<file path="src/rtl/acc_pkg.sv">
`default_nettype none
// ============================================================================
// Module      : acc_pkg
// Description : Shared definitions for the burst accumulator: width
//               defaults and the controller state encoding.
// Revision    : 1.0 - initial release
// ============================================================================
package acc_pkg;

    localparam int DEFAULT_DATA_W = 32;
    localparam int DEFAULT_LEN_W  = 8;

    // Controller states; encoding 2'd3 is unused and recovers to IDLE.
    typedef enum logic [1:0] {
        ST_IDLE  = 2'd0,
        ST_ACCUM = 2'd1,
        ST_DONE  = 2'd2
    } acc_state_t;

endpackage : acc_pkg
`default_nettype wire

</file>
<file path="src/rtl/acc_add32.sv">
`default_nettype none
// ============================================================================
// Module      : acc_add32
// Description : Combinational DATA_W-bit adder returning the truncated sum
//               and the carry out of the most significant bit.
// Revision    : 1.0 - initial release
// ============================================================================
module acc_add32
    import acc_pkg::*;
#(
    parameter int DATA_W = DEFAULT_DATA_W
) (
    input  logic [DATA_W-1:0] a,
    input  logic [DATA_W-1:0] b,
    output logic [DATA_W-1:0] sum,
    output logic              carry_out
);

    // Widen by one bit so the MSB carry lands in the top bit of the result.
    assign {carry_out, sum} = {1'b0, a} + {1'b0, b};

endmodule : acc_add32
`default_nettype wire

</file>
<file path="src/rtl/acc_unit.sv">
`default_nettype none
// ============================================================================
// Module      : acc_unit
// Description : Burst accumulator. A start request in IDLE loads a burst
//               length; that many operands are summed modulo 2^DATA_W while
//               MSB carry-outs are counted (saturating). The result is held
//               under a valid/ready handshake until consumed.
// Revision    : 1.0 - initial release
// ============================================================================
module acc_unit
    import acc_pkg::*;
#(
    parameter int DATA_W = DEFAULT_DATA_W,
    parameter int LEN_W  = DEFAULT_LEN_W
) (
    input  logic              clk,
    input  logic              rst,
    input  logic              start,
    input  logic [LEN_W-1:0]  len,
    input  logic              in_valid,
    input  logic [DATA_W-1:0] in_data,
    output logic              in_ready,
    output logic              out_valid,
    output logic [DATA_W-1:0] out_sum,
    output logic [LEN_W-1:0]  out_carries,
    input  logic              out_ready,
    output logic              busy
);

    localparam logic [LEN_W-1:0] c_len_one = LEN_W'(1);
    localparam logic [LEN_W-1:0] c_len_max = {LEN_W{1'b1}};

    acc_state_t        r_state;
    acc_state_t        w_next_state;

    logic [DATA_W-1:0] r_acc;
    logic [LEN_W-1:0]  r_carries;
    logic [LEN_W-1:0]  r_remaining;
    logic [DATA_W-1:0] r_out_sum;
    logic [LEN_W-1:0]  r_out_carries;

    logic [DATA_W-1:0] w_sum;
    logic              w_carry;
    logic [LEN_W-1:0]  w_carries_next;
    logic              w_accept;
    logic              w_last;

    acc_add32 #(
        .DATA_W    (DATA_W)
    ) u_add (
        .a         (r_acc),
        .b         (in_data),
        .sum       (w_sum),
        .carry_out (w_carry)
    );

    assign w_accept       = in_valid && in_ready;
    assign w_last         = (r_remaining == c_len_one);
    assign w_carries_next = (w_carry && (r_carries != c_len_max)) ?
                            (r_carries + c_len_one) : r_carries;

    // State register; reset abandons any burst in progress.
    always_ff @(posedge clk or posedge rst) begin
        if (rst) begin
            r_state <= ST_IDLE;
        end else begin
            r_state <= w_next_state;
        end
    end

    // Next-state decode; start is only honoured in IDLE.
    always_comb begin
        w_next_state = r_state;
        case (r_state)
            ST_IDLE: begin
                if (start) begin
                    w_next_state = (len == '0) ? ST_DONE : ST_ACCUM;
                end
            end
            ST_ACCUM: begin
                if (w_accept && w_last) begin
                    w_next_state = ST_DONE;
                end
            end
            ST_DONE: begin
                if (out_ready) begin
                    w_next_state = ST_IDLE;
                end
            end
            default: w_next_state = ST_IDLE;
        endcase
    end

    // Handshake and status outputs decoded from state alone.
    always_comb begin
        in_ready  = 1'b0;
        out_valid = 1'b0;
        busy      = 1'b0;
        case (r_state)
            ST_ACCUM: begin
                in_ready = 1'b1;
                busy     = 1'b1;
            end
            ST_DONE: begin
                out_valid = 1'b1;
                busy      = 1'b1;
            end
            default: ;
        endcase
    end

    // Datapath: accumulate accepted operands and capture the result on the
    // final operand so the outputs only change when a burst completes.
    always_ff @(posedge clk or posedge rst) begin
        if (rst) begin
            r_acc         <= '0;
            r_carries     <= '0;
            r_remaining   <= '0;
            r_out_sum     <= '0;
            r_out_carries <= '0;
        end else begin
            case (r_state)
                ST_IDLE: begin
                    if (start) begin
                        r_acc       <= '0;
                        r_carries   <= '0;
                        r_remaining <= len;
                        if (len == '0) begin
                            r_out_sum     <= '0;
                            r_out_carries <= '0;
                        end
                    end
                end
                ST_ACCUM: begin
                    if (w_accept) begin
                        r_acc       <= w_sum;
                        r_carries   <= w_carries_next;
                        r_remaining <= r_remaining - c_len_one;
                        if (w_last) begin
                            r_out_sum     <= w_sum;
                            r_out_carries <= w_carries_next;
                        end
                    end
                end
                default: ;
            endcase
        end
    end

    assign out_sum     = r_out_sum;
    assign out_carries = r_out_carries;

endmodule : acc_unit
`default_nettype wire

</file>
<file path="config.mk">
export PLATFORM = asap7
export DESIGN_NAME = acc_unit
export DESIGN_NICKNAME = d
export VERILOG_FILES = /design/src/rtl/acc_pkg.sv /design/src/rtl/acc_add32.sv /design/src/rtl/acc_unit.sv
export SDC_FILE = /design/constraint.sdc
export NUM_CORES = 1
export LEC_CHECK = 0
export ABC_AREA = 0
export BUFFER_PORTS_ARGS = -buffer_cell BUFx2_ASAP7_75t_R
export CAP_MARGIN = 0
export CORE_MARGIN = 1.2
export CORE_UTILIZATION = 40
export CORNER = BC
export CTS_BUF_LIST = BUFx16f_ASAP7_75t_R
export CTS_CLUSTER_DIAMETER = 25
export DETAILED_ROUTE_END_ITERATION = 12
export GPL_TIMING_DRIVEN = 0
export HOLD_SLACK_MARGIN = 3.0
export SYNTH_ARGS = -nofsm -noshare
export SYNTH_HDL_FRONTEND = slang
export SYNTH_SLANG_ARGS = --single-unit
</file>
<file path="constraint.sdc">
# times in ps, capacitances in fF
create_clock -name clk -period 370 [get_ports clk]
set_input_delay 18.5 -clock clk [delete_from_list [all_inputs] [get_ports clk]]
set_output_delay 18.5 -clock clk [all_outputs]
set_load 2 [all_outputs]
</file>
==> key figures, run 1 <==
Run status
  • Status: completed

Finish
  • Commonest non-fill, non-tap cells in the layout: BUFx2 (122), INVx1 (96), DFFASRHQNx1 (90), TIEHIx1 (90), AO21x1 (87)
  • Nets: about 1000
  • Fraction of layout cells with a size suffix above 1: about two fifths
  • Synth-to-layout area growth: 17.4%
  • Commonest non-fill, non-tap cell in the layout: BUFx2
  • Antenna fix cells: 0
  • Finished Layout Cells: 1107

Logic synthesis
  • Largest family of logic cells by synthesized area: compound AO/OA/AOI/OAI gates
  • Warnings, synthesis: 1
  • Seq/Total Area, Yosys: 33.0%
  • Post-synthesis adder-cell area fraction: 2.10%
  • Post-synth cell types: ~40
  • Simple-Gate Fraction of Synth Area: 22.0%
  • #FFs+latches synth: 90
  • Post-synthesis cell area: 103 µm²
  • Asr flop ratio synth: 100%
  • Syn Inst Count: 792
  • Xor-xnor portion of the synthesized cell area: under 10%
  • Ys flop type: DFFASRHQNx1
  • Syn_area_per_cell: 0.131 µm²
  • Compound-gate portion of the synthesized area: 27.0%

GRT
  • Vias in the first global route: 7329
  • Largest net degree at the start of global routing: 41
  • GRT overflow: 0
  • First-pass GRT wire length: 4060 µm
  • GRT Util Overall: 9.48%

Floorplan
  • Initial Util: 41.3%
  • Rows: 58
  • Core ar.: 250 µm²
  • Die ar.: approximately 340 µm²
  • IO Pins: 88
  • Die Ht: approximately 18 µm
  • Die span in x: 18.5 µm

Job
  • MaxCap Viol Count: 0

Timing
  • Final period util: 88.6%
  • Worst Max-Slew Pin Slew: 102 ps
  • Unrepaired setup endpoints after global routing: no
  • Final period demand of the worst path: 328 ps
  • Worst Skew: 4.89 ps
  • Max Slew Vio Count: 0
  • Final hold slack: 7.53 ps
  • Final Hold Viols: 0
  • Slew headroom: about two thirds
  • Setup TNS Final: 0 ps
  • Finish-stage setup viols: 0
  • Peak Freq: 3.05 GHz

Drt
  • DR vias: 8341
  • DRT Pass-1 Iters: 4
  • Routed vias/inst: between 7 and 8
  • Antenna-violating nets left: 0
  • Drt wl/cell: 2.43 µm
  • Final wirelength: 2690 µm
  • Initial drt markers: 247
  • DRC viols: 0

Placement
  • DP HPWL: 2060 µm
  • Placed Cells incl. Taps: 1084
  • Buffers on Ports: 85
  • GPL Wtd Cong: about 0.60

Critical path
  • Startpoint types: flip-flop
  • Worst-path maximum fanout: 10
  • Critical path buffers and inverters: 3
  • CP arrival: 352 ps
  • Setup CP Type: flip-flop to flip-flop
  • CP top delay family: compound AO/OA/AOI/OAI gates
  • Critical path's largest stage delay: approximately 42 ps
  • CP max stage cell: DFFASRHQNx1
  • Setup crit end kind: flip-flop
  • Cell Chain, Critical Path: INVx1 -> AND2x2 -> FAx1 -> INVx1 -> MAJx2 -> MAJx2 -> AOI21x1 -> OR2x2 -> AO21x1 -> AOI21x1 -> BUFx3 -> AND4x1 -> AO211x2
  • Worst EP required: 394 ps

Clock network
  • Num Clock Sinks: 90
  • Root buffer cell: BUFx16f
  • Worst skew pair latency: about 40 ps
  • Total CTS buffers: 9
  • Post-CTS Setup Inserts: 0
  • H-tree depth: 3
  • CTS tree: built
  • Worst-path clk slew: 10 ps
  • Hold_buf cts: 7
  • Maximum clock insertion buffer count: 2
  • Post-CTS Resized: 0

Pwr
  • Pwr Density: 26300 nW/µm²
  • Maximum VDD drop: 0.00657 V
  • Leakage power: 67.9 nW

Min path
  • Hold Crit Class: input port to flip-flop
power breakdown:
| part | switching (mW) | internal [mW] |
|---|---|---|
| registers | 0.125 | 0.575 |
| clock network | 0.161 | 0.228 |
| logic | 1.11 | 1.00 |
through the flow:
step | setup WS [ps] | utilization (%) | area [µm²] | power (mW)
floorplan | 72.6 | - | 107 | 2.44
global placement | 51.3 | 46.7 | 117 | 2.80
detailed placement | 47.6 | 47.0 | 118 | 2.80
CTS | 45.2 | 48.5 | 121 | 3.20
global route | 33.4 | 48.5 | 121 | 3.31
finish | 42.3 | 48.5 | 121 | 3.20
sequential cells by signal (all words and copies together) (netlist names):
| signal | cells |
|---|---|
| out_carries | 8 |
| out_sum | 32 |
| r_acc | 32 |
| r_carries | 8 |
| r_remaining | 8 |
| r_state | 2 |
cells by family after synthesis:
| group | Yosys count |
|---|---|
| compound gates | 245 |
| buf+inv | 131 |
| other cells | 1 |
| xor+xnor | 60 |
| flops | 90 |
| fa+ha+maj | 16 |
| simple gates | 249 |
layout make-up:
class	count	area (µm²)
Clock buffer	9	2.89
Inverter	98	4.36
Fill cell	1410	129
Tap cell	116	3.38
Timing Repair Buffer	94	7.35
Buffer	33	2.45
Tie cell	90	3.94
Multi-Input combinational cell	570	62.5
Sequential cell	90	34.1
Clock inverter	7	0.437
cell usage after synthesis, types with 15 or more instances:
cell,n,area (µm²)
AND2x2,82,7.17
AND3x1,49,4.29
AND4x1,15,1.53
AO21x1,87,7.61
AO22x1,17,2.23
AO32x1,16,1.87
AOI21x1,16,1.87
BUFx2,30,2.19
DFFASRHQNx1,90,34.1
INVx1,96,4.20
MAJx2,15,1.97
NAND2x1,30,2.62
OA211x2,23,2.68
OA21x2,30,3.06
OAI21x1,21,2.45
OR2x2,22,1.92
OR3x1,20,1.75
XNOR2x2,47,7.54
routing by layer:
metal  vias to the layer above  share of wire, %  routed length [µm]  GRT usage (%)
M5                           0               2.9                  77           2.38
M1                        3055                 -                   -              -
M6                           0                 0                   0              0
M7                           -                 0                   0              0
M4                          69               7.9                 213           1.74
M2                        4756                43                1150           24.1
M3                         461                47                1250           18.2
final timing paths:
path                       slack, ps  cells past startpoint                    endpoint                    from
max                               42                     13    r_carries[5]$_DFFE_PP0P_    r_acc[0]$_DFFE_PP0P_
min                                8                      4  r_remaining[1]$_DFFE_PP0P_                  len[1]
max reg2reg                       42                     13    r_carries[5]$_DFFE_PP0P_    r_acc[0]$_DFFE_PP0P_
min reg2reg                       39                      1      out_sum[0]$_DFFE_PP0P_  out_sum[0]$_DFFE_PP0P_
max in group asynchronous        271                      5     out_sum[13]$_DFFE_PP0P_                     rst
min in group asynchronous          8                      3      out_sum[1]$_DFFE_PP0P_                     rst
worst min-delay path, cell delays in order:
cell     delay (ps)
BUFx2            10
BUFx2            14
AOI21x1           9
OAI22x1           6
(Power assumes the default switching activity.)
==> run 2, diff against run 1 <==
==> constraint.sdc (replaced) <==
# times in ps, capacitances in fF
create_clock -name clk -period 340 [get_ports clk]
set_input_delay 17 -clock clk [delete_from_list [all_inputs] [get_ports clk]]
set_output_delay 17 -clock clk [all_outputs]
set_load 2 [all_outputs]
==> run 2 against run 1 <==
Effect of this change: wire length is essentially flat; cell area grew 0.12%; critical endpoint unchanged; clock-buffer cell count is the same.
==> key figures, run 2 (synthesis gave the netlist of run 1 again) <==
Clock network
  • CTS tree: built
  • Worst-path clk slew: 11 ps (about the same)
  • Total CTS buffers: 9 (unchanged)
  • H-tree depth: 3 (unchanged)
  • Root buffer cell: BUFx16f
  • Post-CTS Resized: 0 (unchanged)
  • Maximum clock insertion buffer count: 2 (unchanged)
  • Worst skew pair latency: 39 ps (about the same)
  • Num Clock Sinks: 90 (unchanged)

Floorplan
  • IO Pins: 88 (unchanged)
  • Die span in x: 18.5 µm (unchanged)
  • Rows: 58 (unchanged)
  • Initial Util: 41.3% (unchanged)
  • Core ar.: 250 µm² (unchanged)
  • Die Ht: 18.5 µm (unchanged)
  • Die ar.: 341 µm² (unchanged)

Timing
  • Final Hold Viols: 0 (unchanged)
  • Worst Skew: 3.77 ps (-1.13 ps)
  • Setup TNS Final: 0 ps (unchanged)
  • Max Slew Vio Count: 0 (unchanged)
  • Unrepaired setup endpoints after global routing: no
  • Slew headroom: 67.9% (-0.17 points)
  • Final period demand of the worst path: 328 ps (+0.0323 ps)
  • Finish-stage setup viols: 0 (unchanged)
  • Final period util: 96.4% (+7.8 points)
  • Peak Freq: 3.05 GHz (about the same)
  • Worst Max-Slew Pin Slew: 103 ps (+0.560 ps)
  • Final hold slack: 6.14 ps (-1.39 ps)

Critical path
  • CP Depth: 13 (unchanged)
  • Worst-path maximum fanout: 10 (unchanged)
  • Critical path's largest stage delay: 42 ps (about the same)
  • Setup CP Type: flip-flop to flip-flop
  • R2R depth: 13 (unchanged)
  • CP arrival: 352 ps (about the same)
  • CP top delay family: compound AO/OA/AOI/OAI gates
  • CP max stage cell: DFFASRHQNx1
  • Cell Chain, Critical Path: INVx1 -> AND2x2 -> FAx1 -> INVx1 -> MAJx2 -> MAJx2 -> AOI21x1 -> OR2x2 -> AO21x1 -> AOI21x1 -> BUFx3 -> AND4x1 -> AO211x2
  • Setup crit end kind: flip-flop
  • Worst EP required: 364 ps (-30 ps)
  • Startpoint types: flip-flop
  • Critical path buffers and inverters: 3 (unchanged)

Drt
  • Drt wl/cell: 2.43 µm (-0.14%)
  • M3 wire len: 1260 µm (+0.32%)
  • Initial drt markers: 247 (unchanged)
  • M4 routed WL: 213 µm (unchanged)
  • DRT Pass-1 Iters: 4 (unchanged)
  • Final wirelength: 2690 µm (about the same)
  • Routed vias/inst: 7.54 (about the same)
  • DRC viols: 0 (unchanged)
  • DR vias: 8361 (+0.24%)
  • M2 WL: 1150 µm (-0.26%)
  • Antenna-violating nets left: 0 (unchanged)

Pwr
  • Combinational share of power: 66.0% (about the same)
  • Switching Power: 1.52 mW (+8.9%)
  • Power Internal: 1.97 mW (+8.8%)
  • Sw Ratio: 43.5% (about the same)
  • Clock share of power: 12.1% (about the same)
  • Leakage power: 67.9 nW (+0.13%)
  • Flop pwr share: 21.9% (about the same)
  • Pwr Density: 28600 nW/µm² (+8.7%)
  • Maximum VDD drop: 0.00717 V (+9.1%)

Finish
  • Antenna fix cells: 0 (unchanged)
  • Final Util: 48.5% (+0.058 points)
  • Commonest non-fill, non-tap cells in the layout: BUFx2 (124), INVx1 (96), DFFASRHQNx1 (90), TIEHIx1 (90), AO21x1 (87)
  • Synth-to-layout area growth: 17.5%
  • Fraction of layout cells with a size suffix above 1: 39.7% (+0.12 points)
  • Finished Layout Cells: 1109 (+0.18%)
  • Nets: 1034 (+0.19%)
  • Fill cells: 1409 (-0.071%)
  • Commonest non-fill, non-tap cell in the layout: BUFx2

Placement
  • GPL Wtd Cong: 0.596 (unchanged)
  • Buffers on Ports: 85 (unchanged)
  • Placed Cells incl. Taps: 1084 (unchanged)
  • DP HPWL: 2060 µm (unchanged)

Job
  • MaxCap Viol Count: 0 (unchanged)

Min path
  • Hold Crit Class: input port to asynchronous set/reset pin

GRT
  • GRT overflow: 0 (unchanged)
  • Vias in the first global route: 7331 (+0.027%)
  • GRT Util Overall: 9.48% (unchanged)
  • Largest net degree at the start of global routing: 41 (unchanged)
  • First-pass GRT wire length: 4060 µm (unchanged)

Run status
  • Status: completed
[run 2: cell count changes in the layout (fill, tap and decap cells not counted), sizes merged]
cell | before | now
BUF | 136 | 138
[run 2: power by group through the flow]
stage	Clock, mW	Combinational, mW	Sequential [mW]
CTS	0.426	2.29	0.762
detailed placement	0	2.28	0.769
floorplan	0	1.90	0.753
finish	0.423	2.30	0.762
global route	0.438	2.39	0.773
global placement	0	2.28	0.771
[run 2: area by class of cell]
cell class / instances / area [µm²] / area share (%)
inverters: 98 / 4.36 / 3.59
tie cells: 90 / 3.94 / 3.24
clock buffers: 9 / 2.89 / 2.38
clock inverters: 7 / 0.437 / 0.360
plain buffers: 33 / 2.45 / 2.02
flip-flops and latches: 90 / 34.1 / 28.1
multi-input cells: 570 / 62.5 / 51.4
repair buffers: 96 / 7.49 / 6.17
well taps: 116 / 3.38 / 2.78
[run 2: timing repair]
item	4_1_cts	5_1_grt
hold endpoints to repair	31	0
setup buffers	0	0
hold buffers	9	0
[run 2: worst register-to-register path: cells and delay by family (launching register included)]
family / cells / stage delay (ps)
AOI/OAI and AO/OA: 4 / 84
adders and majority gates: 3 / 64
buffers and inverters: 3 / 56
DFF: 1 / 42
and+or+nand+nor: 3 / 68
[run 2: final timing paths]
check / startpoint / to / slack, ps
hold / removal: rst / out_sum[1]$_DFFE_PP0P_ / 6
max in group asynchronous: rst / out_sum[13]$_DFFE_PP0P_ / 244
min in group clk: len[7] / r_remaining[7]$_DFFE_PP0P_ / 7
setup / recovery: r_acc[0]$_DFFE_PP0P_ / r_carries[5]$_DFFE_PP0P_ / 12
hold reg to reg: out_sum[0]$_DFFE_PP0P_ / out_sum[0]$_DFFE_PP0P_ / 39
setup reg to reg: r_acc[0]$_DFFE_PP0P_ / r_carries[5]$_DFFE_PP0P_ / 12
[run 2: per-stage QoR]
step | power [mW] | setup slack, ps | cell area, µm²
floorplan | 2.65 | 42.6 | 107
global placement | 3.05 | 21.3 | 117
detailed placement | 3.05 | 17.6 | 118
CTS | 3.48 | 15.2 | 122
global route | 3.60 | 3.37 | 122
finish | 3.48 | 12.3 | 122
[run 2: metal layers]
metal  GRT usage (%)  part of all wire, %  up-vias
M6                 0                    0        0
M5              2.38                  2.9        0
M7                 0                    0        -
M1                 -                    -     3059
M4              1.74                  7.9       64
M2              24.1                   43     4774
M3              18.2                   47      464
